--- src/rtl/wb_sdram_arbiter_if.sv ---
// Wishbone B3 bus bundle shared by the arbiter's two master ports and its SDRAM slave port.
// "master" is the initiator view, "slave" the responder view.
interface wb_sdram_arbiter_if #(
  parameter int AW = 32,
  parameter int DW = 32
);
  logic [AW-1:0]   adr;
  logic [DW-1:0]   dat_w;
  logic [DW-1:0]   dat_r;
  logic [DW/8-1:0] sel;
  logic            we;
  logic            cyc;
  logic            stb;
  logic [2:0]      cti;
  logic [1:0]      bte;
  logic            ack;
  logic            err;

  modport master (
    output adr, dat_w, sel, we, cyc, stb, cti, bte,
    input  dat_r, ack, err
  );

  modport slave (
    input  adr, dat_w, sel, we, cyc, stb, cti, bte,
    output dat_r, ack, err
  );
endinterface

--- src/rtl/wb_sdram_arbiter.sv ---
// Two-master round-robin Wishbone B3 arbiter in front of the SDRAM controller port.
// Define WB_SDRAM_ARBITER_TIMEOUT_EN to add the stalled-strobe watchdog (TIMEOUT_CYCLES).
module wb_sdram_arbiter #(
  parameter int AW             = 32,
  parameter int DW             = 32,
  parameter int TIMEOUT_CYCLES = 1024
) (
  input  logic                     wb_clk_i,
  input  logic                     wb_rst_i,
  wb_sdram_arbiter_if.slave        m0_io,
  wb_sdram_arbiter_if.slave        m1_io,
  wb_sdram_arbiter_if.master       s_io,
  output logic [1:0]               gnt_o
);

  localparam logic [1:0] GNT_NONE = 2'b00;
  localparam logic [1:0] GNT_M0   = 2'b01;
  localparam logic [1:0] GNT_M1   = 2'b10;

  logic [1:0]      grant_q, grant_d;
  logic            last_q, last_d;
  logic            release_now;
  logic            aborted;
  logic            to_fire;
  logic            own_cyc, own_stb, fwd_stb;
  logic [AW-1:0]   adr_mux;
  logic [DW-1:0]   dat_mux;
  logic [DW/8-1:0] sel_mux;

  if (TIMEOUT_CYCLES < 2 || TIMEOUT_CYCLES > 65535) begin : g_bad_timeout
    $error("wb_sdram_arbiter: TIMEOUT_CYCLES must be in 2..65535");
  end

  always_ff @(posedge wb_clk_i or posedge wb_rst_i) begin
    if (wb_rst_i) begin
      grant_q <= GNT_NONE;
      last_q  <= 1'b1;
    end else begin
      grant_q <= grant_d;
      last_q  <= last_d;
    end
  end

  // A release re-arbitrates in the same edge so a waiting master is handed over after one idle cycle.
  always_comb begin
    grant_d     = grant_q;
    last_d      = last_q;
    release_now = 1'b0;
    if (grant_q == GNT_M0 && !m0_io.cyc) begin
      last_d      = 1'b0;
      release_now = 1'b1;
    end else if (grant_q == GNT_M1 && !m1_io.cyc) begin
      last_d      = 1'b1;
      release_now = 1'b1;
    end
    if (grant_q == GNT_NONE || release_now) begin
      unique case ({m1_io.cyc, m0_io.cyc})
        2'b01:   grant_d = GNT_M0;
        2'b10:   grant_d = GNT_M1;
        2'b11:   grant_d = last_d ? GNT_M0 : GNT_M1;
        default: grant_d = GNT_NONE;
      endcase
    end
  end

  always_comb begin
    adr_mux     = '0;
    dat_mux     = '0;
    sel_mux     = '0;
    s_io.we     = 1'b0;
    s_io.cti    = '0;
    s_io.bte    = '0;
    own_cyc     = 1'b0;
    own_stb     = 1'b0;
    m0_io.dat_r = '0;
    m0_io.ack   = 1'b0;
    m0_io.err   = 1'b0;
    m1_io.dat_r = '0;
    m1_io.ack   = 1'b0;
    m1_io.err   = 1'b0;
    if (grant_q == GNT_M0) begin
      adr_mux     = m0_io.adr;
      dat_mux     = m0_io.dat_w;
      sel_mux     = m0_io.sel;
      s_io.we     = m0_io.we;
      s_io.cti    = m0_io.cti;
      s_io.bte    = m0_io.bte;
      own_cyc     = m0_io.cyc;
      own_stb     = m0_io.stb;
      m0_io.dat_r = s_io.dat_r;
      m0_io.ack   = s_io.ack & ~aborted;
      m0_io.err   = (s_io.err & ~aborted) | to_fire;
    end else if (grant_q == GNT_M1) begin
      adr_mux     = m1_io.adr;
      dat_mux     = m1_io.dat_w;
      sel_mux     = m1_io.sel;
      s_io.we     = m1_io.we;
      s_io.cti    = m1_io.cti;
      s_io.bte    = m1_io.bte;
      own_cyc     = m1_io.cyc;
      own_stb     = m1_io.stb;
      m1_io.dat_r = s_io.dat_r;
      m1_io.ack   = s_io.ack & ~aborted;
      m1_io.err   = (s_io.err & ~aborted) | to_fire;
    end
  end

  assign fwd_stb    = own_stb & ~aborted;
  assign s_io.cyc   = own_cyc & ~aborted;
  assign s_io.stb   = fwd_stb;
  assign s_io.adr   = adr_mux;
  assign s_io.dat_w = dat_mux;
  assign s_io.sel   = sel_mux;
  assign gnt_o      = grant_q;

`ifdef WB_SDRAM_ARBITER_TIMEOUT_EN
  localparam logic [15:0] TO_LAST = 16'(TIMEOUT_CYCLES - 1);

  logic [15:0] cnt_q, cnt_d;
  logic        abort_q, abort_d;
  logic        stall;

  always_ff @(posedge wb_clk_i or posedge wb_rst_i) begin
    if (wb_rst_i) begin
      cnt_q   <= '0;
      abort_q <= 1'b0;
    end else begin
      cnt_q   <= cnt_d;
      abort_q <= abort_d;
    end
  end

  // Once fired, the bus stays masked until the owner gives up cyc and the grant moves.
  always_comb begin
    cnt_d   = cnt_q;
    abort_d = abort_q;
    if (grant_d != grant_q) begin
      cnt_d   = '0;
      abort_d = 1'b0;
    end else if (s_io.ack || s_io.err) begin
      cnt_d = '0;
    end else if (stall) begin
      cnt_d = cnt_q + 16'd1;
    end
    if (to_fire) abort_d = 1'b1;
  end

  assign stall   = fwd_stb & ~s_io.ack & ~s_io.err;
  assign to_fire = stall & (cnt_q == TO_LAST);
  assign aborted = abort_q;
`else
  assign aborted = 1'b0;
  assign to_fire = 1'b0;
`endif

endmodule

--- src/flat_wrapper.sv ---
// flat-port wrapper written by rule: the top's interface ports become plain ports
module wb_sdram_arbiter_flat 
#(
  parameter int AW             = 32,
  parameter int DW             = 32,
  parameter int TIMEOUT_CYCLES = 1024
)
  (wb_clk_i, wb_rst_i, gnt_o, m0_io_adr, m0_io_dat_w, m0_io_sel, m0_io_we, m0_io_cyc, m0_io_stb, m0_io_cti, m0_io_bte, m0_io_dat_r, m0_io_ack, m0_io_err, m1_io_adr, m1_io_dat_w, m1_io_sel, m1_io_we, m1_io_cyc, m1_io_stb, m1_io_cti, m1_io_bte, m1_io_dat_r, m1_io_ack, m1_io_err, s_io_adr, s_io_dat_w, s_io_sel, s_io_we, s_io_cyc, s_io_stb, s_io_cti, s_io_bte, s_io_dat_r, s_io_ack, s_io_err);
  wb_sdram_arbiter_if #(.AW(AW), .DW(DW)) m0_io_i ();
  wb_sdram_arbiter_if #(.AW(AW), .DW(DW)) m1_io_i ();
  wb_sdram_arbiter_if #(.AW(AW), .DW(DW)) s_io_i ();
  input  logic wb_clk_i;
  input  logic wb_rst_i;
  output logic [1:0] gnt_o;
  input wire logic [$bits(m0_io_i.adr)-1:0] m0_io_adr;
  input wire logic [$bits(m0_io_i.dat_w)-1:0] m0_io_dat_w;
  input wire logic [$bits(m0_io_i.sel)-1:0] m0_io_sel;
  input wire logic [$bits(m0_io_i.we)-1:0] m0_io_we;
  input wire logic [$bits(m0_io_i.cyc)-1:0] m0_io_cyc;
  input wire logic [$bits(m0_io_i.stb)-1:0] m0_io_stb;
  input wire logic [$bits(m0_io_i.cti)-1:0] m0_io_cti;
  input wire logic [$bits(m0_io_i.bte)-1:0] m0_io_bte;
  output wire logic [$bits(m0_io_i.dat_r)-1:0] m0_io_dat_r;
  output wire logic [$bits(m0_io_i.ack)-1:0] m0_io_ack;
  output wire logic [$bits(m0_io_i.err)-1:0] m0_io_err;
  input wire logic [$bits(m1_io_i.adr)-1:0] m1_io_adr;
  input wire logic [$bits(m1_io_i.dat_w)-1:0] m1_io_dat_w;
  input wire logic [$bits(m1_io_i.sel)-1:0] m1_io_sel;
  input wire logic [$bits(m1_io_i.we)-1:0] m1_io_we;
  input wire logic [$bits(m1_io_i.cyc)-1:0] m1_io_cyc;
  input wire logic [$bits(m1_io_i.stb)-1:0] m1_io_stb;
  input wire logic [$bits(m1_io_i.cti)-1:0] m1_io_cti;
  input wire logic [$bits(m1_io_i.bte)-1:0] m1_io_bte;
  output wire logic [$bits(m1_io_i.dat_r)-1:0] m1_io_dat_r;
  output wire logic [$bits(m1_io_i.ack)-1:0] m1_io_ack;
  output wire logic [$bits(m1_io_i.err)-1:0] m1_io_err;
  output wire logic [$bits(s_io_i.adr)-1:0] s_io_adr;
  output wire logic [$bits(s_io_i.dat_w)-1:0] s_io_dat_w;
  output wire logic [$bits(s_io_i.sel)-1:0] s_io_sel;
  output wire logic [$bits(s_io_i.we)-1:0] s_io_we;
  output wire logic [$bits(s_io_i.cyc)-1:0] s_io_cyc;
  output wire logic [$bits(s_io_i.stb)-1:0] s_io_stb;
  output wire logic [$bits(s_io_i.cti)-1:0] s_io_cti;
  output wire logic [$bits(s_io_i.bte)-1:0] s_io_bte;
  input wire logic [$bits(s_io_i.dat_r)-1:0] s_io_dat_r;
  input wire logic [$bits(s_io_i.ack)-1:0] s_io_ack;
  input wire logic [$bits(s_io_i.err)-1:0] s_io_err;
  assign m0_io_i.adr = m0_io_adr;
  assign m0_io_i.dat_w = m0_io_dat_w;
  assign m0_io_i.sel = m0_io_sel;
  assign m0_io_i.we = m0_io_we;
  assign m0_io_i.cyc = m0_io_cyc;
  assign m0_io_i.stb = m0_io_stb;
  assign m0_io_i.cti = m0_io_cti;
  assign m0_io_i.bte = m0_io_bte;
  assign m0_io_dat_r = m0_io_i.dat_r;
  assign m0_io_ack = m0_io_i.ack;
  assign m0_io_err = m0_io_i.err;
  assign m1_io_i.adr = m1_io_adr;
  assign m1_io_i.dat_w = m1_io_dat_w;
  assign m1_io_i.sel = m1_io_sel;
  assign m1_io_i.we = m1_io_we;
  assign m1_io_i.cyc = m1_io_cyc;
  assign m1_io_i.stb = m1_io_stb;
  assign m1_io_i.cti = m1_io_cti;
  assign m1_io_i.bte = m1_io_bte;
  assign m1_io_dat_r = m1_io_i.dat_r;
  assign m1_io_ack = m1_io_i.ack;
  assign m1_io_err = m1_io_i.err;
  assign s_io_adr = s_io_i.adr;
  assign s_io_dat_w = s_io_i.dat_w;
  assign s_io_sel = s_io_i.sel;
  assign s_io_we = s_io_i.we;
  assign s_io_cyc = s_io_i.cyc;
  assign s_io_stb = s_io_i.stb;
  assign s_io_cti = s_io_i.cti;
  assign s_io_bte = s_io_i.bte;
  assign s_io_i.dat_r = s_io_dat_r;
  assign s_io_i.ack = s_io_ack;
  assign s_io_i.err = s_io_err;
  wb_sdram_arbiter #(.AW(AW), .DW(DW), .TIMEOUT_CYCLES(TIMEOUT_CYCLES)) u_core (.wb_clk_i(wb_clk_i), .wb_rst_i(wb_rst_i), .m0_io(m0_io_i), .m1_io(m1_io_i), .s_io(s_io_i), .gnt_o(gnt_o));
endmodule
--- config.mk ---
export PLATFORM = asap7
export DESIGN_NAME = wb_sdram_arbiter_flat
export DESIGN_NICKNAME = d
export VERILOG_FILES = /design/src/rtl/wb_sdram_arbiter_if.sv /design/src/rtl/wb_sdram_arbiter.sv /design/src/flat_wrapper.sv
export SDC_FILE = /design/constraint.sdc
export NUM_CORES = 1
export LEC_CHECK = 0
export BUFFER_PORTS_ARGS = -buffer_cell BUFx2_ASAP7_75t_R
export CAP_MARGIN = 40
export CORE_MARGIN = 2
export CORE_UTILIZATION = 30
export CORNER = BC
export DETAILED_ROUTE_END_ITERATION = 7
export PLACE_DENSITY = 0.87
export SLEW_MARGIN = 20
export SYNTH_ARGS = -nofsm -noshare
export SYNTH_HDL_FRONTEND = slang
export SYNTH_SLANG_ARGS = --single-unit
--- constraint.sdc ---
# times in ps, capacitances in fF
create_clock -name wb_clk_i -period 350 [get_ports wb_clk_i]
set_input_delay 17.5 -clock wb_clk_i [delete_from_list [all_inputs] [get_ports wb_clk_i]]
set_output_delay 17.5 -clock wb_clk_i [all_outputs]
set_load 3 [all_outputs]
==> run metrics, run 1 <==
CTS tree=built; Post-layout nets=695; first-pass GRT wire length=2405 um; DRT antenna net count=0; P&R area growth vs syn=103.7%; reg2reg path depth=4; Worst-Skew Late Latency=25 ps; cell taking the most area after synthesis=AND3x1; starting DRC count in detailed routing=70; Worst-path clk slew=between 7 and 8 ps; Design Area, Final=45.85 um^2; CTS Root Cell=BUFx2; clk sinks=3; dpl hpwl=1566 um; f_max=3.808 GHz; boundary pin count=334; Total Routing Usage GR=between 10% and 20%; Avg WL per Cell=between 3 and 4 um; status=finished clean; Placer Congestion=0.6016; port buffer count=333; fin. max-slew vios=0; clock buffers created by TritonCTS=3; setup TNS=0 ps; sequential share of the synthesized area=5.052%; setup bufs post-CTS=0; worst reg2reg path endpoint=u_core.gnt_o[1]; drt first pass iters=4; diode count=0; clk_skew=0.8209 ps; H-tree depth=1; Mapped Cells=195; Post-DP Area=about 45 um^2; drt via density=about 6.8; Power per Cell Area=21460 nW/um^2; Die W=12.66 um; top_reg_cell synth=DFFASRHQNx1; grt total ovfl=0; critical path data required time=333 ps; Slew headroom=64.97%; post-synth cell types=16; setup violators final=0; Worst Tran Pin Value=112.1 ps; Die Y=12.66 um; Async S/R FF share, synth=100.0%; Core Area=71.86 um^2; nature of the critical path endpoint=output port; CP Class=reg -> out; Leak=27.48 nW; number of global-route vias before repair=3580; leading cell types by count after synthesis=68 x AND3x1, 40 x AO22x2, 36 x AO22x1, 21 x BUFx2, 5 x BUFx12f; starting density of the core=a little under a third; count leader, synth=AND3x1; Max Cap Viol=0; crit share post-route=75.03%; YS warnings=1; die area=160.3 um^2; Synth Register Bits=3; row count=31; maximum buffer depth of the clock tree=2; drc violations=0; arrival time worst endpoint=245 ps; hold slack final=6.640 ps; reg2reg setup slack=between 150 and 200 ps; largest net degree at the start of global routing=between 70 and 80; maximum VDD drop=5.027 mV; Worst Hold Class=in -> async; shortest period the worst path allows=262.6 ps; RSZ-0062 raised after global routing=no; critical path startpoint category=register; Netlist Area Pre-Place=22.51 um^2; mean post-synth cell area=0.1154 um^2; fraction of layout cells with a size suffix above 1=76.48%; total wire length=1769 um; Fin. Hold Viols=0; reg2reg start=u_core.gnt_o[1]; top cells by area, synth=AND3x1 26%, AO22x2 26%, AO22x1 21%; worst-path fanout max=76; top cell type's share of synthesized area=between 20% and 30%; DR vias=3850
==> routing by layer <==
metal | routed length [um] | vias up | part of all wire [%] | track usage [%]
M1 | - | 1395 | - | -
M2 | 468 | 1774 | 26 | 18.69
M3 | 696 | 491 | 39 | 21.65
M4 | 399 | 186 | 23 | 13.49
M5 | 204 | 4 | 12 | 7.375
M6 | 1 | 0 | 0.057 | 0
M7 | 0 | - | 0 | 0
==> cell families (layout without fill, tap and decap cells) <==
kind of cell	after synthesis	in the layout	share of synthesized area (%)
buffers and inverters	36	345	16.19
AO/OA/AOI/OAI	85	85	50.84
flip-flops	3	3	5.052
AND/OR/NAND/NOR	70	70	27.72
other	1	3	0.1943
==> how the worst max path moves through the flow <==
stage / slack, ps / cells after the start / to / start
final: 87 / 4 / s_io_dat_w[5] / u_core.gnt_o[0]
after CTS: 103 / 4 / s_io_dat_w[7] / u_core.gnt_o[0]
after detailed placement: 130 / 4 / s_io_dat_w[7] / u_core.gnt_o[0]
after global routing: 83 / 4 / s_io_adr[19] / u_core.gnt_o[0]
after global placement: 129 / 4 / s_io_dat_w[7] / u_core.gnt_o[0]
after floorplan: 200 / 5 / s_io_adr[0] / u_core.gnt_o[0]
==> state kept, by name, indices dropped and copies added, names as in the netlist <==
name,cells
u_core.last_q,1
u_core.gnt_o,2
==> stage by stage <==
stage                     utilization (%)  setup slack (ps)  instances  total power [mW]
after floorplan                         -             199.9        197            0.7043
after global placement              63.30             128.6        563            0.9547
after detailed placement            63.30             130.2        563            0.9622
after CTS                           63.81             102.8        568            0.9852
after global routing                63.81             83.21        568             1.018
final                               63.81             87.40        568            0.9838
==> report_power, final <==
part	switching, mW	total [mW]	internal (mW)
logic	0.515	0.926	0.411
clock network	0.00689	0.0218	0.0149
registers	0.0129	0.0358	0.0229
total	0.535	0.984	0.449
==> layout by cell type, fill, tap and decap left out <==
cell / count
OA21x2: 3
AND3x1: 68
BUFx2: 338
AO21x1: 4
AO22x1: 36
OAI21x1: 2
BUFx3: 3
AO22x2: 40
TIEHIx1: 3
AND2x4: 2
DFFASRHQNx1: 3
INVx1: 3
INVx2: 1
==> repair_timing <==
item	4_1_cts	5_1_grt
hold endpoints to repair	3	0
hold buffers	1	0
setup endpoints to repair	0	0
resized for setup	0	0
==> worst max-delay path, stage by stage (launching register included) <==
cell	delay, ps
DFFASRHQNx1	44
INVx2	42
AND2x4	47
AO22x1	32
BUFx2	19
==> layout make-up <==
| cell class | instances | area, um^2 |
|---|---|---|
| Clock buffer | 4 | 0.2916 |
| Fill cell | 407 | 26.01 |
| Tap cell | 62 | 1.808 |
| Sequential cell | 3 | 1.137 |
| Multi-Input combinational cell | 155 | 17.69 |
| Inverter | 4 | 0.1895 |
| Timing Repair Buffer | 337 | 24.61 |
| Tie cell | 3 | 0.1312 |
Note: power is estimated with default switching activity, not from simulation.
==> run 2: changes to the inputs <==
--- a/config.mk
+++ b/config.mk
@@ -5,13 +5,14 @@
 export SDC_FILE = /design/constraint.sdc
 export NUM_CORES = 1
 export LEC_CHECK = 0
+export ABC_AREA = 1
 export BUFFER_PORTS_ARGS = -buffer_cell BUFx2_ASAP7_75t_R
 export CAP_MARGIN = 40
 export CORE_MARGIN = 2
-export CORE_UTILIZATION = 30
+export CORE_UTILIZATION = 29
 export CORNER = BC
 export DETAILED_ROUTE_END_ITERATION = 7
-export PLACE_DENSITY = 0.87
+export PLACE_DENSITY = 0.84
 export SLEW_MARGIN = 20
 export SYNTH_ARGS = -nofsm -noshare
 export SYNTH_HDL_FRONTEND = slang
==> constraint.sdc (replaced) <==
# times in ps, capacitances in fF
create_clock -name wb_clk_i -period 250 [get_ports wb_clk_i]
set_input_delay 12.5 -clock wb_clk_i [delete_from_list [all_inputs] [get_ports wb_clk_i]]
set_output_delay 12.5 -clock wb_clk_i [all_outputs]
set_load 3 [all_outputs]
==> run metrics, run 2 <==
Worst-Skew Late Latency=25 ps; worst reg2reg path endpoint=u_core.last_q; first-pass GRT wire length=between 2000 and 2500 um; cell taking the most area after synthesis=AND3x1; CTS Hold Bufs=1; number of global-route vias before repair=between 3k and 4k; maximum VDD drop=1.151 mV; Placed Cells incl. Taps=between 500 and 600; post-CTS sizing=0; sequential cell area=approximately 1.1 um^2; boundary pin count=334; sequential share of the synthesized area=5.049%; setup bufs post-CTS=0; Mapped Cells=199; Die W=roughly 13 um; H-tree depth=1; CP max stage cell=DFFASRHQNx1; maximum buffer depth of the clock tree=2; row count=32; status=finished clean; Post-layout nets=707; reg2reg path depth=4; Post-DP Area=46.57 um^2; worst-path fanout max=39; setup violators final=0; P&R area growth vs syn=108.7%; Slew headroom=74.85%; f_max=4.234 GHz; total wire length=about 1700 um; Core Area=75.58 um^2; largest net degree at the start of global routing=40; reg2reg start=u_core.gnt_o[1]; critical path startpoint category=register; crit-path cells=INVx2 > NOR2x2 > BUFx6f > AO22x1 > BUFx2; CP Class=reg -> out; die area=164.2 um^2; Synth Register Bits=3; grt total ovfl=0; Largest stage delay, worst path=68 ps; Placer Congestion=roughly 0.63; fillers=420; shortest period the worst path allows=236.2 ps; arrival time worst endpoint=around 220 ps; most frequent cells in the layout=339 x BUFx2, 68 x AND3x1, 42 x AO22x1; max reg flops=2; CTS Root Cell=BUFx2; top cell type's share of synthesized area=26.41%; Total Routing Usage GR=a little under an eighth; Worst-path clk slew=7 ps; count leader, synth=AND3x1; drt first pass iters=4; fin. max-slew vios=0; reg2reg setup slack=around 59 ps; Worst Hold End=u_core.gnt_o[0]; port buffer count=around 330; Netlist Area Pre-Place=22.53 um^2; CTS tree=built; Max Cap Viol=0; Post-Place Setup Slack=44.50 ps; Leak=approximately 32 nW; Worst path top cell family by delay=flip-flops; fraction of layout cells with a size suffix above 1=about 75%; clk_skew=0.8678 ps; drt via density=between 6 and 7; top cells by area, synth=AND3x1 26%, AO22x1 24%, AO22x2 22%; diode count=0; setup ws final=13.82 ps; Power per Cell Area=2529 nW/um^2; top_reg_cell synth=DFFASRHQNx1; DR vias=3913; Multi-input gate area=between 15 and 20 um^2; setup TNS=0 ps; clock buffers created by TritonCTS=3; Avg WL per Cell=slightly below 3 um; CP bufs+invs=3; Hold Crit Depth=3; YS warnings=1; most common cell after layout, fill and taps aside=BUFx2; starting DRC count in detailed routing=100; starting density of the core=29.80%; Fin. Hold Viols=0; worst hold path startpoint=m1_io_cyc; crit share post-route=a little over nine tenths; Worst Hold Class=in -> reg; hold slack final=10.94 ps; DRT antenna net count=0; dpl hpwl=1542 um; mean post-synth cell area=0.1132 um^2; RSZ-0062 raised after global routing=no; drc violations=0; Worst Tran Pin Value=80.48 ps; leading cell types by count after synthesis=68 x AND3x1, 42 x AO22x1, 34 x AO22x2, 18 x BUFx2, 8 x BUFx3; Async S/R FF share, synth=100.0%; Die Y=12.81 um; non-filler instance count after layout=582; post-synth cell types=18; nature of the critical path endpoint=output port; clk sinks=3; critical path data required time=238 ps; Design Area, Final=roughly 47 um^2
[run 2: routing by layer]
layer	wire length, um	global-route usage [%]
M7	0	0
M6	0	0
M5	251	8.542
M4	334	10.27
M3	703	21.30
M2	432	18.46
[run 2: kinds of logic after synthesis]
family                 count (synthesis)  synth area share [%]
AO/OA/AOI/OAI                         84                 50.23
AND/OR/NAND/NOR                       73                 29.19
other                                  1                0.1942
flip-flops                             3                 5.049
buffers and inverters                 38                 15.34
[run 2: worst max path at each step]
stage / start / to / slack [ps] / depth (start not counted)
after floorplan: u_core.gnt_o[0] / s_io_adr[0] / 98 / 5
after global placement: u_core.gnt_o[1] / s_io_adr[31] / 47 / 4
after detailed placement: u_core.gnt_o[1] / s_io_we / 44 / 4
after CTS: u_core.gnt_o[1] / s_io_we / 17 / 4
after global routing: u_core.gnt_o[1] / s_io_we / 8 / 4
final: u_core.gnt_o[1] / s_io_we / 14 / 5
[run 2: report_power, final]
part / switching (mW) / internal [mW] / total, mW / leakage [nW]
Combinational: 0.0217 / 0.0509 / 0.0726 / 31.7
Sequential: 0.000340 / 0.0155 / 0.0159 / 0.380
Clock: 0.00953 / 0.0209 / 0.0304 / 0.174
Total: 0.0315 / 0.0873 / 0.119 / 32.2
[run 2: through the flow]
| step | utilization (%) | total power, mW |
|---|---|---|
| after CTS | 62.09 | 0.1188 |
| after global placement | 61.61 | 0.08620 |
| after floorplan | - | 0.01864 |
| after global routing | 62.19 | 0.1237 |
| final | 62.19 | 0.1189 |
| after detailed placement | 61.61 | 0.08761 |
[run 2: worst reg2reg max path, stage by stage, from the launching register on]
cell and delay (ps):
DFFASRHQNx1 68, INVx2 19, BUFx3 36, NOR3x1 39, AOI21x1 14
[run 2: area by class of cell]
type                       count  share of cell area, %
clock buffer                   4                 0.6203
inverter                       7                 0.7754
tap                           64                  3.970
tie                            3                 0.2792
timing repair buffer         344                  53.88
multi-input combinational    157                  38.06
sequential                     3                  2.419
==> run 3: changes to the inputs <==
--- a/config.mk
+++ b/config.mk
@@ -8,11 +8,12 @@
 export ABC_AREA = 1
 export BUFFER_PORTS_ARGS = -buffer_cell BUFx2_ASAP7_75t_R
 export CAP_MARGIN = 40
+export CORE_ASPECT_RATIO = 0.7
 export CORE_MARGIN = 2
 export CORE_UTILIZATION = 29
 export CORNER = BC
 export DETAILED_ROUTE_END_ITERATION = 7
-export PLACE_DENSITY = 0.84
+export PLACE_DENSITY_LB_ADDON = 0.3
 export SLEW_MARGIN = 20
 export SYNTH_ARGS = -nofsm -noshare
 export SYNTH_HDL_FRONTEND = slang
==> run metrics, run 3 (synthesized netlist as in run 2, its figures left out) <==
status=finished clean; Placer Congestion=0.6074; clk_skew=0.7444 ps; CTS tree=built; arrival time worst endpoint=just over 200 ps; setup ws final=35.08 ps; Fin. Hold Viols=0; fraction of layout cells with a size suffix above 1=74.52%; Avg WL per Cell=just under 3 um; port buffer count=about 330; Worst-Skew Late Latency=25 ps; Post-layout nets=707; drc violations=0; f_max=4.653 GHz; maximum buffer depth of the clock tree=2; Design Area, Final=approximately 47 um^2; P&R area growth vs syn=107.2%; largest net degree at the start of global routing=40; Die Y=11.37 um; Core Area=approximately 74 um^2; row count=26; most frequent cells in the layout=338 x BUFx2, 68 x AND3x1, 42 x AO22x1; DR vias=3866; fillers=416; drt first pass iters=4; nature of the critical path endpoint=output port; RSZ-0062 raised after global routing=no; diode count=0; Placed Cells incl. Taps=565; Slew headroom=73.51%; Post-Place Setup Slack=67.27 ps; CTS Root Cell=BUFx2; Power per Cell Area=2523 nW/um^2; die area=165.3 um^2; Max Cap Viol=0; Total Routing Usage GR=11.16%; fin. max-slew vios=0; Worst Tran Pin Value=84.77 ps; Die W=14.53 um; first-pass GRT wire length=2253 um; H-tree depth=1; total wire length=1679 um; setup TNS=0 ps; worst-path fanout max=39; Worst Hold Class=in -> async; drt via density=about 6.8; most common cell after layout, fill and taps aside=BUFx2; Core Util, Final=roughly 63%; dpl hpwl=1506 um; Worst-path clk slew=7 ps; shortest period the worst path allows=214.9 ps; crit-path cells=INVx2 > NOR2x2 > BUFx6f > AO22x1 > BUFx2; critical path startpoint category=register; max reg flops=2; Post-DP Area=46.31 um^2; CP Class=reg -> out; clock buffers created by TritonCTS=3; starting density of the core=30.63%; hold slack final=1.614 ps; DRT antenna net count=0; post-CTS sizing=0; Largest stage delay, worst path=55 ps; boundary pin count=334; Leak=32.28 nW; number of global-route vias before repair=3532; non-filler instance count after layout=570; setup violators final=0; crit share post-route=85.97%; CP max stage cell=DFFASRHQNx1; critical path data required time=238 ps; clk sinks=3; grt total ovfl=0; maximum VDD drop=0.9095 mV; starting DRC count in detailed routing=131; Final Total Pwr=117.7 uW
[run 3: cell types whose count changed in the layout (fill, tap and decap cells not counted)]
| cell | delta |
|---|---|
| BUFx3 | +1 |
| BUFx2 | -1 |
[run 3: repair_timing]
action	CTS	global route
endpoints found under the hold margin	3	0
setup buffers	0	0
hold buffers	1	0
[run 3: worst max-delay path, delay by kind of cell (launching register included)]
kind            cells  cell delay (ps)
flops               1               55
buf+inv             3               62
simple gates        1               22
compound gates      1               28
[run 3: area by class of cell]
type                            instances  area (um^2)  share of cell area [%]
Timing Repair Buffer                  344        25.34                   54.30
Multi-Input combinational cell        157        17.89                   38.33
Tap cell                               52        1.516                   3.249
Sequential cell                         3        1.137                   2.437
Inverter                                7       0.3645                  0.7810
Clock buffer                            4       0.2916                  0.6248
Tie cell                                3       0.1312                  0.2812
[run 3: report_power, final]
part | internal, mW | switching, mW | leakage, nW
Sequential | 0.0155 | 0.000361 | 0.380
Combinational | 0.0506 | 0.0212 | 31.7
Clock | 0.0208 | 0.00915 | 0.174
Total | 0.0870 | 0.0307 | 32.3
[run 3: path summary, 6_finish.rpt]
path / from / to / slack [ps] / cells after the start
worst min register to register: u_core.last_q / u_core.last_q / 43 / 1
worst max-delay path: u_core.gnt_o[1] / s_io_adr[13] / 35 / 5
max in group asynchronous: wb_rst_i / u_core.last_q / 230 / 3
worst min-delay path: wb_rst_i / u_core.gnt_o[0] / 2 / 3
worst max register to register: u_core.gnt_o[1] / u_core.last_q / 76 / 4
min in group wb_clk_i: m1_io_cyc / u_core.gnt_o[0] / 11 / 3
[run 3: layer usage]
layer	track usage (%)	vias to the layer above	wire [um]
M7	0	-	0
M6	0	0	0
M5	9.924	4	321
M4	11.48	232	355
M3	18.56	481	597
M2	16.34	1728	404
M1	-	1421	-
